### config.mk
export PLATFORM = asap7
export DESIGN_NAME = fractal_sync_node_ctrl
export DESIGN_NICKNAME = d
export VERILOG_FILES = /design/src/rtl/fractal_sync_node_ctrl.sv
export SDC_FILE = /design/constraint.sdc
export NUM_CORES = 1
export LEC_CHECK = 0
export BUFFER_PORTS_ARGS = -buffer_cell BUFx2_ASAP7_75t_R
export CAP_MARGIN = 20
export CORE_MARGIN = 2.5
export CORE_UTILIZATION = 62
export CORNER = BC
export DETAILED_ROUTE_END_ITERATION = 16
export GPL_TIMING_DRIVEN = 0
export HOLD_SLACK_MARGIN = 5.0
export PLACE_DENSITY = 0.87
export REMOVE_ABC_BUFFERS = 1
export SLEW_MARGIN = 20
export SYNTH_ARGS = -nofsm -noshare
export SYNTH_HDL_FRONTEND = slang
export SYNTH_SLANG_ARGS = --single-unit
export TNS_END_PERCENT = 5
### constraint.sdc
# times in ps, capacitances in fF
create_clock -name clk_i -period 747 [get_ports clk_i]
set_input_delay 74.7 -clock clk_i [delete_from_list [all_inputs] [get_ports clk_i]]
set_output_delay 74.7 -clock clk_i [all_outputs]
set_load 0.5 [all_outputs]
### src/rtl/fractal_sync_node_ctrl.sv
// Barrier-aggregation controller for one fractal sync tree node: arbitrates child requests,
// matches them in a small table, completes locally or forwards up. Optional: FRACTAL_SYNC_NODE_ERR_EN.
module fractal_sync_node_ctrl #(
    parameter int unsigned LVL_WIDTH  = 4,
    parameter int unsigned ID_WIDTH   = 4,
    parameter int unsigned NODE_LEVEL = 1,
    parameter int unsigned N_ENTRIES  = 4
) (
    input  logic                 clk_i,
    input  logic                 rst_ni,
    input  logic                 en_req_valid_i,
    output logic                 en_req_ready_o,
    input  logic [LVL_WIDTH-1:0] en_req_level_i,
    input  logic [ID_WIDTH-1:0]  en_req_id_i,
    input  logic                 ws_req_valid_i,
    output logic                 ws_req_ready_o,
    input  logic [LVL_WIDTH-1:0] ws_req_level_i,
    input  logic [ID_WIDTH-1:0]  ws_req_id_i,
    output logic                 up_req_valid_o,
    input  logic                 up_req_ready_i,
    output logic [LVL_WIDTH-1:0] up_req_level_o,
    output logic [ID_WIDTH-1:0]  up_req_id_o,
    input  logic                 down_rsp_valid_i,
    output logic                 down_rsp_ready_o,
    input  logic [ID_WIDTH-1:0]  down_rsp_id_i,
    output logic                 rsp_valid_o,
    input  logic                 rsp_ready_i,
    output logic [1:0]           rsp_sd_o,
    output logic [ID_WIDTH-1:0]  rsp_id_o,
    output logic                 err_o
);

    localparam int unsigned IdxW = (N_ENTRIES > 1) ? $clog2(N_ENTRIES) : 1;
    localparam logic [LVL_WIDTH-1:0] NodeLvl = LVL_WIDTH'(NODE_LEVEL);

    typedef enum logic [1:0] {
        SdNone = 2'b00,
        SdEn   = 2'b01,
        SdWs   = 2'b10,
        SdBoth = 2'b11
    } sd_e;

    // Match table; side 0 = EN, 1 = WS
    logic                 tbl_valid_q [N_ENTRIES];
    logic [LVL_WIDTH-1:0] tbl_lvl_q   [N_ENTRIES];
    logic [ID_WIDTH-1:0]  tbl_id_q    [N_ENTRIES];
    logic                 tbl_side_q  [N_ENTRIES];
    logic                 tbl_valid_d [N_ENTRIES];
    logic [LVL_WIDTH-1:0] tbl_lvl_d   [N_ENTRIES];
    logic [ID_WIDTH-1:0]  tbl_id_d    [N_ENTRIES];
    logic                 tbl_side_d  [N_ENTRIES];

    logic                 ptr_q, ptr_d;
    logic                 rsp_valid_q, rsp_valid_d;
    logic [1:0]           rsp_sd_q, rsp_sd_d;
    logic [ID_WIDTH-1:0]  rsp_id_q, rsp_id_d;
    logic                 up_valid_q, up_valid_d;
    logic [LVL_WIDTH-1:0] up_lvl_q, up_lvl_d;
    logic [ID_WIDTH-1:0]  up_id_q, up_id_d;

    logic                 sel_ws, req_valid;
    logic [LVL_WIDTH-1:0] req_lvl;
    logic [ID_WIDTH-1:0]  req_id;
    logic                 hit, hit_side, free_found;
    logic [IdxW-1:0]      hit_idx, free_idx;
    logic                 below, is_local, rsp_free, up_free, down_acc;
    logic                 act_drop, act_done, act_alloc, can_commit, req_acc;

    // Arbitration: pointer picks the winner only when both sides are valid
    assign sel_ws    = ws_req_valid_i && (!en_req_valid_i || ptr_q);
    assign req_valid = en_req_valid_i || ws_req_valid_i;
    assign req_lvl   = sel_ws ? ws_req_level_i : en_req_level_i;
    assign req_id    = sel_ws ? ws_req_id_i : en_req_id_i;

    always_comb begin
        hit        = 1'b0;
        hit_idx    = '0;
        hit_side   = 1'b0;
        free_found = 1'b0;
        free_idx   = '0;
        for (int unsigned i = 0; i < N_ENTRIES; i++) begin
            if (!hit && tbl_valid_q[i] && tbl_lvl_q[i] == req_lvl && tbl_id_q[i] == req_id) begin
                hit      = 1'b1;
                hit_idx  = IdxW'(i);
                hit_side = tbl_side_q[i];
            end
            if (!free_found && !tbl_valid_q[i]) begin
                free_found = 1'b1;
                free_idx   = IdxW'(i);
            end
        end
    end

    assign below     = req_lvl < NodeLvl;
    assign is_local  = req_lvl == NodeLvl;
    assign rsp_free  = !rsp_valid_q || rsp_ready_i;
    assign up_free   = !up_valid_q || up_req_ready_i;
    assign down_acc  = down_rsp_valid_i && rsp_free;

    assign act_drop  = below || (hit && hit_side == sel_ws);
    assign act_done  = !below && hit && hit_side != sel_ws;
    assign act_alloc = !below && !hit;

    // A parent response owns the rsp register whenever it is presented
    assign can_commit = act_drop
                     || (act_alloc && free_found)
                     || (act_done && is_local && rsp_free && !down_rsp_valid_i)
                     || (act_done && !is_local && up_free);
    assign req_acc    = req_valid && can_commit;

    assign en_req_ready_o   = en_req_valid_i && !sel_ws && can_commit;
    assign ws_req_ready_o   = sel_ws && can_commit;
    assign down_rsp_ready_o = rsp_free;

    always_comb begin
        for (int unsigned i = 0; i < N_ENTRIES; i++) begin
            tbl_valid_d[i] = tbl_valid_q[i];
            tbl_lvl_d[i]   = tbl_lvl_q[i];
            tbl_id_d[i]    = tbl_id_q[i];
            tbl_side_d[i]  = tbl_side_q[i];
        end
        if (req_acc && act_done) begin
            tbl_valid_d[hit_idx] = 1'b0;
        end
        if (req_acc && act_alloc) begin
            tbl_valid_d[free_idx] = 1'b1;
            tbl_lvl_d[free_idx]   = req_lvl;
            tbl_id_d[free_idx]    = req_id;
            tbl_side_d[free_idx]  = sel_ws;
        end
    end

    always_comb begin
        ptr_d       = req_acc ? !sel_ws : ptr_q;
        rsp_valid_d = rsp_valid_q && !rsp_ready_i;
        rsp_sd_d    = rsp_sd_q;
        rsp_id_d    = rsp_id_q;
        up_valid_d  = up_valid_q && !up_req_ready_i;
        up_lvl_d    = up_lvl_q;
        up_id_d     = up_id_q;
        if (down_acc) begin
            rsp_valid_d = 1'b1;
            rsp_sd_d    = SdBoth;
            rsp_id_d    = down_rsp_id_i;
        end else if (req_acc && act_done && is_local) begin
            rsp_valid_d = 1'b1;
            rsp_sd_d    = SdBoth;
            rsp_id_d    = req_id;
        end
        if (req_acc && act_done && !is_local) begin
            up_valid_d = 1'b1;
            up_lvl_d   = req_lvl;
            up_id_d    = req_id;
        end
    end

    always_ff @(posedge clk_i or negedge rst_ni) begin
        if (!rst_ni) begin
            for (int unsigned i = 0; i < N_ENTRIES; i++) begin
                tbl_valid_q[i] <= 1'b0;
                tbl_lvl_q[i]   <= '0;
                tbl_id_q[i]    <= '0;
                tbl_side_q[i]  <= 1'b0;
            end
            ptr_q       <= 1'b0;
            rsp_valid_q <= 1'b0;
            rsp_sd_q    <= SdNone;
            rsp_id_q    <= '0;
            up_valid_q  <= 1'b0;
            up_lvl_q    <= '0;
            up_id_q     <= '0;
        end else begin
            for (int unsigned i = 0; i < N_ENTRIES; i++) begin
                tbl_valid_q[i] <= tbl_valid_d[i];
                tbl_lvl_q[i]   <= tbl_lvl_d[i];
                tbl_id_q[i]    <= tbl_id_d[i];
                tbl_side_q[i]  <= tbl_side_d[i];
            end
            ptr_q       <= ptr_d;
            rsp_valid_q <= rsp_valid_d;
            rsp_sd_q    <= rsp_sd_d;
            rsp_id_q    <= rsp_id_d;
            up_valid_q  <= up_valid_d;
            up_lvl_q    <= up_lvl_d;
            up_id_q     <= up_id_d;
        end
    end

    assign rsp_valid_o    = rsp_valid_q;
    assign rsp_sd_o       = rsp_sd_q;
    assign rsp_id_o       = rsp_id_q;
    assign up_req_valid_o = up_valid_q;
    assign up_req_level_o = up_lvl_q;
    assign up_req_id_o    = up_id_q;

`ifdef FRACTAL_SYNC_NODE_ERR_EN
    logic err_q;

    always_ff @(posedge clk_i or negedge rst_ni) begin
        if (!rst_ni) begin
            err_q <= 1'b0;
        end else begin
            err_q <= req_acc && act_drop;
        end
    end

    assign err_o = err_q;
`else
    assign err_o = 1'b0;
`endif

endmodule

======== Yosys cells after proc, flatten, opt, wreduce, memory -nomap -nowiden ========
Cells that the tools add are included.
operators by class
  order comparisons ....................... 5
  eq/ne operators ......................... 11
  muxes and demuxes ....................... 38
  bitwise logic cells ..................... 5
  reductions and logical operators ........ 65
operator list
  cell                  count
  $logic_and A1 B1 Y1   38
  $bwmux W16            2
  $eq A4 B4 Y1          8
  $mux W4               7
  $mux W1               19
  $logic_not A1 Y1      18
  $mux W2               6
  $demux W4 S2          1
  $logic_or A1 B1 Y1    8
  $ge A3 B3 Y1 const B  2
  $lt A3 B1 Y1 const B  2
  $not A2 Y3            2
  $and A4 B4 Y4         1
  $bwmux W4             1
  $demux W1 S2          2
  $eq A4 B1 Y1 const B  1
  $lt A4 B1 Y1 const B  1
  $not A4 Y4            1
  $or A4 B4 Y4          1
  $reduce_bool A2 Y1    1
  $eq A1 B1 Y1          1
  $ne A1 B1 Y1          1
storage, ports and cells
  flip-flop bits (word level) ............. 57
  input bits .............................. 27
  output and inout port bits .............. 20
  word-level logic and storage cells ...... 147

======== Depth between registers and ports, before layout ========
Gate-level depths: netlist of the first run.
  depth in word-level cells ............... 35
  depth in mapped cells ................... 15
  gate-level depth less buffers ........... 10

======== Worst setup path after synthesis of the first run ========
Ideal clock, no wire load.
  path type ............................... input to output
  from .................................... input port ws_req_valid_i
  to ...................................... output port en_req_ready_o
  arrival time ............................ 326.8 ps
  data required time ...................... 672.3 ps
  slack ................................... 345.5 ps
  stages .................................. 13
  buffers on the path ..................... 3
  cells stage by stage .................... BUFx6f > INVx3 > AO21x1 > BUFx3 > AO21x2 > XOR2x2 > AND5x1 > AND4x1 > AO22x2 > XNOR2x1 > BUFx3 > OA211x2 > AND2x2
between the ends
  word-level cells in the longest chain between the ends .. 29
  elaborated cells between the ends (all ways) .. 57
  classes of those cells .................. order compare: 1; eq/ne: 11; mux: 10; reduce/logical: 35
RTL lines
  element                                                     RTL line  text
  start: declaration                                          15        input logic ws_req_valid_i,
  $logic_and A1 B1 Y1 (*)                                     70        assign sel_ws = ws_req_valid_i && (!en_req_valid_i || ptr_q);
  $mux W4                                                     72        assign req_lvl = sel_ws ? ws_req_level_i : en_req_level_i;
  $eq A4 B4 Y1                                                82        if (!hit && tbl_valid_q[i] && tbl_lvl_q[i] == req_lvl && tbl_id_q[i] == req_id) begin
  $logic_and A1 B1 Y1 (2 in series)                           82
  $mux W1                                                     82
  $logic_not A1 Y1                                            82
  $logic_and A1 B1 Y1 (3 in series)                           82
  $mux W1                                                     82
  [... 6 more ...]                                            -
  $logic_and A1 B1 Y1 (3 in series)                           82
  $mux W1                                                     82
  $ne A1 B1 Y1 / $logic_and A1 B1 Y1 (equally long branches)  101       assign act_done = !below && hit && hit_side != sel_ws;
  $logic_and A1 B1 Y1                                         101
  $logic_and A1 B1 Y1 (3 in series)                           107       || (act_done && is_local && rsp_free && !down_rsp_valid_i)
  $logic_or A1 B1 Y1                                          107
  $logic_or A1 B1 Y1                                          108       || (act_done && !is_local && up_free);
  $logic_and A1 B1 Y1 (*)                                     111       assign en_req_ready_o = en_req_valid_i && !sel_ws && can_commit;
  end: declaration                                            12        output logic en_req_ready_o,
Every way passes the cells marked *; elsewhere a longest branch is shown, timed or not.

======== Final worst setup path of the first run ========
Ends and elaborated chain as after synthesis.

==> flow_results.org, run 1 <==
** Routing
- Routed wirelength normalized by instance count :: 2.25 um
- Initial DRC count :: 232
- Via count of the routed design :: 5219
- Total routed wirelength :: 1.46 mm
- Number of detailed-route iterations in the first pass :: 4
- Antenna-violating nets left :: 0
- After detailed routing, the number of remaining DRC violations is 0.
- After detailed routing, the number of vias per cell comes to 8.05.

** Worst setup path
- The startpoint identified for the worst register-to-register timing path is ptr_q.
- The critical path goes through BUFx2, INVx3, AO21x1, AO21x2, XOR2x2, AND5x1, AND4x1, AO22x2, XNOR2x1, OA211x2, AND2x2, BUFx2.
- Max incr delay on CP :: 70 ps
- Maximum fanout along the worst path :: 64
- Data required time of the worst path :: 672 ps
- The worst register-to-register path has a depth of 9.
- Cell with the largest stage delay on the worst path :: AO21x1
- Type of element launching the critical path :: input port
- The critical path in this run is classified as input port to output pin.
- Arrival @ worst endpoint :: 581 ps
- The worst register-to-register path ends at tbl_id_q[4].
- Crit path from :: ws_req_valid_i
- Counting stages on the worst path, the most repeated cell is BUFx2.
- R2r setup slk :: 287 ps
- Sort of element at the end of the critical path :: output pin

** Floorplan
- Chip height :: 15.2 um
- Number of rows in the core area :: 36
- For this configuration, the core starts out at a cell density of 65.1%.
- The die covers 230 um^2.
- Die X :: 15.2 um
- Pin placement for this block handled 47 I/O pins.
- After floorplanning, the core was sized to cover 98.2 um^2.

** Synth
- For this run, asynchronously set or reset flops after synthesis account for 100%.
- Mapped Cells :: 508
- Area contributors post-synth :: DFFASRHQNx1 (33%), OA211x2 (9.3%), AND4x1 (8.1%), OA21x2 (7.0%), OR4x1 (7.0%)
- In the post-synthesis netlist, the cell with the most instances is INVx1.
- For this run, the number of Yosys warnings is 1.
- The share of the Yosys chip area taken by registers is 33.2%.
- After synthesis, the netlist uses 40 different library cells.
- Most instantiated cells after synthesis :: INVx1 (69), DFFASRHQNx1 (56), AND4x1 (51), OA211x2 (51)
- Area share of the leading cell type in the synthesized netlist :: 33.2%
- Total standard cell area after synthesis :: 63.9 um^2
- The synthesized design contains 56 register bits.
- Mean Syn Cell Area :: 0.126 um^2
- Biggest area consumer among synthesized cells :: DFFASRHQNx1
- Most frequently used flop master after synthesis :: DFFASRHQNx1

** Final layout
- The post-route netlist has 34.5% of its cells at a drive strength greater than 1.
- Layout overhead on the synthesized area :: 7.49%
- Area taken by flip-flops and latches :: 21.2 um^2
- Fin nets :: 602
- Ant diodes :: 0
- The multi-input combinational cells in the finished layout cover a total of 35.7 um^2.
- The filler cells instantiated in the layout total 517.
- Final core utilization :: 69.9%

** CTS
- Post-CTS timing repair inserted 0 buffers for setup.
- CTS Hold Bufs :: 0
- Buffers inserted during clock tree synthesis total 5.
- Bufs on Longest Clock Path :: 2
- Number of gates resized after cts :: 0
- The tree built by TritonCTS fans out to 56 sinks.
- CTS H-Tree Depth :: 2
- Clock-pin slew reported for the worst setup and hold paths after clock tree synthesis :: 37 ps
- The clock reaches the later pin of the worst-skew pair after 45 ps.
- CTS tree :: done
- Clock tree synthesis selected as its root buffer the cell BUFx2.

** Min path
- Min-Delay Endpoint :: tbl_valid_q[0]
- Class of the tightest hold or removal check :: register to register
- Number of cells traversed by the worst hold path :: 1
- Hold path start :: tbl_valid_q[0]

** STA
- Final worst path period share :: 87.7%
- Final setup viols :: 0
- On the final layout, the worst clock skew is 5.61 ps.
- Setup repair after global routing left no endpoint under its margin.
- Timing would allow up to 1530 MHz.
- Number of failing hold endpoints at the final stage :: 0
- Number of max-slew violations in the final report :: 0
- For the final routed database, the setup TNS stands at 0 ps.
- The worst path needs 655 ps of the cycle, external delays included.
- Slew at the pin closest to its max-slew limit :: 189 ps
- Max-Slew Margin vs Limit :: 40.8%

** Placed design
- Summed over all nets, the half-perimeter wirelength after detailed placement is 1.02 mm.
- Count of buffers from port buffering :: 45
- The congestion estimate from routability-driven global placement came to 0.584.

** GRT
- First-pass GRT wire length :: 2.29 mm
- Global routing used 7.41% of the available tracks across all layers.
- Pin count of the biggest net entering global routing :: 65
- Number of global-route vias before repair :: 4576
- Total global routing overflow :: 0

** Run
- Max Cap Violations :: 0

** Pwr
- For this design the static power due to leakage is 39.1 nW.
- VDD IR max :: 1.90 mV
- P per Cell Area :: 7450 nW/um^2

** Outcome
- The flow ran to the end, and the final reports show no timing, DRC or antenna violations.
[worst max-delay path: cells and delay by family]
kind / cells / cell delay, ps
simple gates: 3 / 69
compound gates: 4 / 174
xor+xnor: 2 / 80
buf+inv: 3 / 145
[placed cells by master (no fill, tap or decap), types with 13 or more instances in the layout]
cell type / Yosys / final
OR4x1: 44 / 44
NAND2x1: 31 / 31
OA21x2: 44 / 44
AND4x1: 51 / 51
TIEHIx1: 1 / 56
OA211x2: 51 / 51
AO21x1: 18 / 18
BUFx2: 17 / 51
AND2x2: 13 / 13
DFFASRHQNx1: 56 / 56
INVx1: 69 / 69
AND3x1: 19 / 19
[metal layers]
layer  track usage [%]  routed length (um)  up-vias
M1                   -                   -     1919
M2                16.8                 469     2807
M3                14.6                 715      466
M4                3.27                 233       27
M5                1.39                  38        0
M6                   0                   0        0
M7                   0                   0        -
[power by group]
part           leakage [nW]  internal, mW  switching [mW]  total [mW]
clock                 0.538        0.0209          0.0364      0.0574
combinational          31.9         0.139           0.121       0.260
sequential             6.65         0.161          0.0335       0.194
[through the flow]
step | cell area (um^2) | total power, mW | hold WS, ps | instances | worst slack (ps)
6_report | 68.7 | 0.511 | 40.7 | 648 | 91.6
5_1_grt | 68.7 | 0.528 | 39.5 | 648 | 78.5
4_1_cts | 68.7 | 0.509 | 40.4 | 648 | 104
3_5_place_dp | 67.9 | 0.454 | 40.7 | 640 | 104
3_3_place_gp | 67.9 | 0.449 | 40.3 | 640 | 107
2_1_floorplan | 62.5 | 0.409 | 38.9 | 523 | 287
[worst max path at each step]
stage,to,slack [ps],cells past startpoint
finish,en_req_ready_o,92,12
global route,en_req_ready_o,78,12
CTS,en_req_ready_o,104,12
detailed placement,en_req_ready_o,104,12
global placement,en_req_ready_o,107,12
floorplan,en_req_ready_o,287,10
[state kept, by name, indices dropped and copies added (netlist names)]
signal and cells:
ptr_q 1, rsp_id_o 4, rsp_sd_o 1, rsp_valid_o 1, tbl_id_q 16, tbl_lvl_q 16, tbl_side_q 4, tbl_valid_q 4
up_req_id_o 4, up_req_level_o 4, up_req_valid_o 1
[kinds of logic (layout without fill, tap and decap cells)]
logic type             Yosys count  after routing  synth area share (%)
AO/OA/AOI/OAI                  129            129                  22.1
XOR/XNOR                        14             14                  3.56
buffers and inverters          111            124                  10.8
flip-flops                      56             56                  33.2
other                            2             57                 0.137
AND/OR/NAND/NOR                196            196                  30.2
[cell type report]
type                    instances  share of cell area (%)
inverters                      71                    4.59
clock buffers                   7                   0.977
repair buffers                 45                    4.78
well taps                      72                    3.06
tie cells                      57                    3.63
flip-flops and latches         56                    30.9
clock inverters                 1                   0.106
multi-input cells             339                    51.9
(Power assumes the default switching activity.)
==> inputs of run 2 (changes only) <==
- ABC_AREA: unset -> 1
- clock period: 747 -> 650 ps (I/O delays scaled with it)
==> run 2 against run 1 <==
  * Hold slack got worse by 7.4 ps
  * Sequential share of layout area decreased by 6.7 points
  * Final area increased by 28%
==> flow_results.org, run 2 <==
** CTS
- Clock-pin slew was measured on the worst setup and hold paths at 23 ps.
- CTS tree :: done
- Clock tree synthesis found a total of 56 sinks.
- CTS H-Tree Depth :: 2
- Worst-skew pair later-pin latency :: 47 ps
- The cell sitting at the root of the clock tree is a BUFx4.
- TritonCTS buffer count :: 5
- Bufs on Longest Clock Path :: 2

** Pwr
- P per Cell Area :: 8280 nW/um^2
- Post-layout total power :: 0.726 mW
- Design internal power :: 0.333 mW
- Leakage :: 46.2 nW
- Summed over all nets, the switching power comes to 0.393 mW.
- Sequential group share of total power :: 27.2%
- Combinational power share :: 62.2%
- VDD IR max :: 3.27 mV
- Switching share of power :: 54.1%
- The clock network accounts for 10.6% of the total power.

** Outcome
- The flow ran to the end, and the final reports show no timing, DRC or antenna violations.

** Final layout
- The largest registers in the layout are tbl_id_q x16, tbl_lvl_q x16.
- From synthesis to final layout, the design area changed by 7.17%.
- Area taken by flip-flops and latches :: 21.2 um^2
- Once layout is complete, the utilization of the core stands at 69.5%.
- In the final layout, the share of cells above drive strength 1 is 15.3%.
- Post-route cell area :: 87.7 um^2
- Leaving out fill and tap cells, the most frequent cell in the layout is INVx1.
- The library cells used most frequently in the layout, excluding fill and tap cells, are INVx1 (107), NAND2x1 (106), OAI21x1 (86).
- 0 antenna diodes ended up in the layout.
- Fin nets :: 756
- Area of the multi-input gates :: 52.4 um^2
- Layout fillers :: 650

** Routing
- Total routed wirelength :: 1.75 mm
- For this run, the detailed router's first-pass iteration total came to 4.
- In this run, the number of DRC markers left after iteration 0 of detailed routing was 105.
- After detailed routing, the number of remaining DRC violations is 0.
- Via density :: 7.07
- The count of nets left with antenna violations once routing finished came out at 0.
- The routed layout has 5740 vias.
- Routed wirelength normalized by instance count :: 2.15 um

** Worst setup path
- Crit path from :: ptr_q
- Data on the critical path is required at its endpoint by 585 ps.
- The number of cells on the worst reg-to-reg path is 16.
- STA puts the critical path data arrival time at 546 ps.
- STA classifies the critical path startpoint as a register.
- Cell breakdown of the critical path :: NAND2x2, NAND2x2, NOR2x1, NOR2x2, NAND2x1, NAND3x1, INVx1, NAND3x1, NAND2x2, OR4x1, NOR2x1, INVx1, NAND2x1, AOI21x1, NAND2x1, INVx1, BUFx2
- Sort of element at the end of the critical path :: output pin
- Cell with the largest stage delay on the worst path :: DFFASRHQNx1
- R2r setup slk :: 41 ps
- Combined buffer and inverter count along the critical path :: 4
- Max incr delay on CP :: 86 ps
- The endpoint identified for the worst register-to-register timing path is tbl_lvl_q[7].
- In this run the critical register-to-register path is launched from ptr_q.
- Worst setup path category :: register to output pin
- Crit path depth :: 17
- Maximum fanout along the worst path :: 25
- On the critical path the largest part of the delay comes from simple AND/OR/NAND/NOR gates.

** Floorplan
- From left edge to right edge, the die measures 16.5 um.
- Chip height :: 16.5 um
- Initial standard-cell utilization of the core :: 64.8%
- After floorplanning, the core was divided into 41 placement rows.
- Die Footprint :: 272 um^2
- Boundary Pins :: 47
- The total area inside the core boundary comes to 126 um^2.

** GRT
- Number of global-route vias before repair :: 5465
- Entering global routing, the biggest net connects 57 pins.
- Overall fraction of global-route tracks in use :: 7.90%
- For this run the aggregate overflow at the end of global routing stands at 0.
- The first global-routing pass estimated 2.74 mm of wire.

** Synth
- Mean Syn Cell Area :: 0.126 um^2
- After synthesis the cells add up to 81.8 um^2.
- For this run, the number of Yosys warnings is 1.
- For this run, asynchronously set or reset flops after synthesis account for 100%.
- Synthesis inferred 56 register bits.
- Most frequently used flop master after synthesis :: DFFASRHQNx1
- Sequential cells were found to cover 26.0% of the synthesized design area.
- The synthesized design devotes to its leading area cell type 26.0% of total area.
- Synthesis produced a netlist whose cell count is 648.
- Area contributors post-synth :: DFFASRHQNx1 (26%), OAI21x1 (12%), NAND3x1 (12%), NAND2x1 (11%), INVx1 (5.7%)
- After synthesis, the netlist uses 33 different library cells.
- Biggest area consumer among synthesized cells :: DFFASRHQNx1
- After synthesis, the most frequently instantiated cells are INVx1 (107), NAND2x1 (107), OAI21x1 (86), NAND3x1 (61), DFFASRHQNx1 (56).

** Min path
- Hold path start :: up_req_ready_i
- The path with the worst hold slack has its endpoint at up_req_valid_o.
- The worst hold path belongs to the class input port to register.
- Number of cells traversed by the worst hold path :: 3

** Placed design
- Input and output buffers added on the ports amount to 45.
- Prior to clock tree synthesis, the placed netlist has a worst setup slack of 35.1 ps.
- Post-detail-place hpwl :: 1.36 mm
- At the end of routability-driven placement, the weighted congestion stood at 0.623.
- The placed instances occupy a cell area of 86.7 um^2.

** STA
- Post-Route Skew :: 4.06 ps
- Max-Slew Margin vs Limit :: 30.5%
- Setup repair after global routing left no endpoint under its margin.
- Final TNS setup :: 0 ps
- The max-slew violation count was 0.
- Final setup viols :: 0
- Counting I/O delays and the setup requirement, the final critical path takes 611 ps.
- PnR worst setup slack :: 39.3 ps
- Slew at the pin closest to its max-slew limit :: 222 ps
- Number of failing hold endpoints at the final stage :: 0
- The worst path uses 94.0% of the clock period.
- Timing-limited maximum frequency :: 1640 MHz

** Run
- The tool flagged a number of max-cap violations equal to 0.
-- run 2: changes by cell type after synthesis, moves of 46 or more --
| cell | delta |
|---|---|
| NAND3x1 | +60 |
| NAND2x1 | +76 |
| OAI21x1 | +81 |
| NOR2x1 | +46 |
| AND4x1 | -50 |
| OA211x2 | -51 |
-- run 2: worst register-to-register path, stage by stage, from the launching register on --
cell and delay, ps:
DFFASRHQNx1 86, NAND2x2 70, NAND2x2 62, NOR2x1 30, NOR2x2 30, NAND2x1 17, NAND3x1 19, INVx1 11
NAND3x1 22, NAND2x2 19, OR4x1 42, NOR2x1 17, AOI21x1 10, OAI21x1 17, NOR2x2 63, NAND3x1 82
NAND2x2 8
-- run 2: power groups by stage --
stage	registers [mW]	clock network [mW]	logic, mW
3_5_place_dp	0.200	0	0.451
2_1_floorplan	0.195	0	0.380
5_1_grt	0.200	0.0814	0.472
3_3_place_gp	0.199	0	0.443
6_report	0.197	0.0768	0.451
4_1_cts	0.197	0.0774	0.452
-- run 2: cell type report --
type / count / share of cell area [%]
clock buffers: 7 / 0.981
well taps: 82 / 2.73
repair buffers: 45 / 3.74
flip-flops and latches: 56 / 24.2
clock inverters: 1 / 0.0832
multi-input cells: 455 / 59.8
tie cells: 57 / 2.84
inverters: 109 / 5.57
-- run 2: how the worst max path moves through the flow --
stage	end	slack, ps
after floorplan	tbl_id_q[15]	122
after CTS	en_req_ready_o	17
final	en_req_ready_o	39
after detailed placement	tbl_lvl_q[14]	35
after global placement	tbl_lvl_q[11]	44
after global routing	en_req_ready_o	20
-- run 2: metal layers --
layer,up-vias,global-route usage (%),routed length [um]
M1,2175,-,-
M2,3140,16.8,551
M3,372,16.7,888
M7,-,0,0
M4,51,2.54,226
M5,2,2.21,72
M6,0,0,6
-- run 2: through the flow --
| step | hold slack [ps] | instances |
|---|---|---|
| floorplan | 36.0 | 677 |
| global placement | 37.3 | 804 |
| detailed placement | 37.5 | 804 |
| CTS | 32.5 | 812 |
| global route | 32.2 | 812 |
| finish | 33.3 | 812 |
-- run 2: logic make-up after synthesis --
logic type | synth area share, %
other | 0.107
AO/OA/AOI/OAI | 22.4
buffers and inverters | 9.89
flip-flops | 26.0
XOR/XNOR | 1.96
AND/OR/NAND/NOR | 39.7
-- run 2: repair_timing --
item                       4_1_cts  5_1_grt
gates resized for setup          0        1
hold buffers                     0        0
setup buffers                    0        0
setup endpoints to repair        0        4
==> inputs of run 3 (changes only) <==
- CORE_ASPECT_RATIO: unset -> 1.1
==> run 3 against run 2 <==
  * Die area about the same
  * Combinational power about the same
  * Global-route usage decreased by 0.16 points
  * Final cell count increased by 0.49%
  * Critical endpoint unchanged
==> flow_results.org, run 3 (synthesis gave the netlist of run 2 again) <==
** Outcome
- Status :: finished, final reports clean

** Routing
- After detailed routing, the number of vias per cell comes to 7.07.
- For this block, wires on M2 add up to 557 um.
- Detailed routing placed a total of 920 um of wire on M3.
- Initial DRC count :: 118
- The routed layout has 5772 vias.
- The first detailed-routing pass took 4 iterations.
- Routed wirelength normalized by instance count :: 2.10 um
- Antenna-violating nets left :: 0
- M4 wirelength from detailed routing :: 190 um
- Post-route DRC :: 0
- Summed over all layers, the routed wires come to 1.72 mm.

** Pwr
- Overall power consumption after layout is estimated at 0.730 mW.
- Leakage :: 46.3 nW
- Across the VDD grid, the largest voltage drop is 5.82 mV.
- P per Cell Area :: 8310 nW/um^2

** Worst setup path
- Data required time of the worst path :: 585 ps
- Maximum fanout along the worst path :: 25
- Traced cell by cell, the critical path runs through NAND2x2, NAND2x2, NOR2x1, NOR2x2, NAND2x1, NAND3x1, INVx1, NAND3x1, NAND2x2, OR4x1, NOR2x1, INVx1, NAND2x1, AOI21x1, NAND2x1, INVx1, BUFx2.
- Data arrives at the worst endpoint at 560 ps.
- Type of element launching the critical path :: register
- Setup slack on the worst reg-to-reg path comes out at 26 ps.
- Cell depth of the worst flop-to-flop path :: 17
- Top delay family on crit path :: simple AND/OR/NAND/NOR gates
- STA classifies the critical path endpoint as an output pin.
- The critical path contains buffers and inverters numbering 4 combined.
- Cell with the largest stage delay on the worst path :: DFFASRHQNx1
- Worst setup path category :: register to output pin
- For this run, the slowest stage of the critical path takes 89 ps.
- Crit path depth :: 17

** Floorplan
- The core region is 127 um^2.
- Die Footprint :: 272 um^2
- In this run the horizontal extent of the chip is 16.0 um.
- After floorplanning, the core was divided into 43 placement rows.
- For this design the top-level I/O count stands at 47.
- The floorplan step set the die height to 17.0 um.
- For this configuration, the core starts out at a cell density of 64.6%.

** GRT
- The number of global-route vias before repair came to 5297.
- The first global-routing pass estimated 2.72 mm of wire.
- Total global routing overflow :: 0
- Entering global routing, the biggest net connects 57 pins.
- Overall fraction of global-route tracks in use :: 7.74%

** STA
- Final hold analysis gives a worst-case slack of 32.5 ps.
- Minimum period implied by the final worst setup slack :: 625 ps
- Clock skew on the completed layout was measured at 5.24 ps.
- Number of max-slew violations in the final report :: 0
- Of the available clock period, the critical path in the final layout requires 96.2%.
- Setup repair after global routing left no endpoint under its margin.
- Based on the critical path, the design can be clocked at up to 1600 MHz.
- Final TNS setup :: 0 ps
- Final setup viols :: 0
- The final count of hold timing violations is 0.
- PnR worst setup slack :: 24.9 ps
- Max-Slew Margin vs Limit :: 33.1%
- Slew at the pin closest to its max-slew limit :: 214 ps

** Final layout
- Area taken by flip-flops and latches :: 21.2 um^2
- Commonest cells after routing, fill and taps aside :: INVx1 (107), NAND2x1 (106), OAI21x1 (86)
- The post-route netlist has 15.3% of its cells at a drive strength greater than 1.
- Leaving out fill and tap cells, the most frequent cell in the layout is INVx1.
- The largest registers in the layout are tbl_id_q x16, tbl_lvl_q x16.
- 0 antenna diodes ended up in the layout.
- Compared with the post-synthesis result, the final layout area differs by 7.42%.
- Fill cells in the final layout number 668.
- The multi-input combinational cells in the finished layout cover a total of 52.4 um^2.
- Fin nets :: 756

** Min path
- Along the worst hold path, the cell count comes to 3.
- Class of the tightest hold or removal check :: input port to register

** CTS
- Worst-skew pair later-pin latency :: 48 ps
- After clock tree synthesis, the clock-pin slew on the worst setup and hold paths is 26 ps.
- CTS tree :: done
- TritonCTS buffer count :: 5
- The clock passes through at most 2 buffers.
- The clock tree synthesis step divided the H-tree into 2 levels.
- The tree is rooted in a BUFx4.
- Num Clock Sinks :: 56
- Post-CTS setup buffer count :: 0
- For this design, the CTS-stage hold fixing added 0 buffers.

** Placed design
- Detailed placement finished with a half-perimeter wire length of 1.33 mm.
- Count of buffers from port buffering :: 45
- Routability-driven placement finished with a final weighted congestion of 0.622.
- Post-placement setup slack :: 34.5 ps

** Run
- Max Cap Violations :: 0
==> run 3: what timing repair did <==
item                                   4_1_cts  5_1_grt
setup endpoints to repair                    0        4
endpoints found under the hold margin        0        0
resized for setup                            0        1
==> run 3: through the flow <==
stage	utilization (%)	std cells	cell area, um^2
after global placement	68.5	808	86.8
final	69.4	816	87.9
after detailed placement	68.5	808	86.8
after CTS	69.3	816	87.8
after global routing	69.4	816	87.9
after floorplan	-	677	81.0
==> run 3: layout make-up <==
cell class | count | area share (%)
inverters | 109 | 5.56
well taps | 86 | 2.85
flip-flops and latches | 56 | 24.2
tie cells | 57 | 2.84
multi-input cells | 455 | 59.7
repair buffers | 45 | 3.73
clock inverters | 1 | 0.116
clock buffers | 7 | 1.05
==> run 3: worst paths after layout <==
kind,start,end
min in group asynchronous,rst_ni,tbl_id_q[12]
max in group asynchronous,rst_ni,tbl_side_q[1]
worst min-delay path,up_req_ready_i,up_req_valid_o
worst max-delay path,ptr_q,en_req_ready_o
worst min register to register,rsp_sd_o[0],rsp_sd_o[0]
worst max register to register,ptr_q,tbl_lvl_q[14]
==> run 3: layer usage <==
layer  track usage, %  up-vias  share of wire [%]
M3               17.1      371                 54
M1                  -     2176                  -
M2               16.5     3189                 32
M4               1.91       36                 11
M6                  0        0                  0
M7                  0        -                  0
M5               1.63        0                2.7
==> run 3: worst reg2reg max path, stage by stage, from the launching register on <==
cell and delay, ps:
DFFASRHQNx1 89, NAND2x2 74, NAND2x2 68, NOR2x1 30, NOR2x2 29, NAND2x1 19, NAND3x1 20, INVx1 10
NAND3x1 22, NAND2x2 19, OR4x1 42, NOR2x1 17, INVx1 9, NAND2x1 11, AOI21x1 15, NAND2x2 61
OAI21x1 61, NAND2x2 15
==> run 3: where the power goes <==
| group | internal [mW] | switching [mW] |
|---|---|---|
| registers | 0.159 | 0.0383 |
| logic | 0.141 | 0.311 |
| clock network | 0.0373 | 0.0442 |
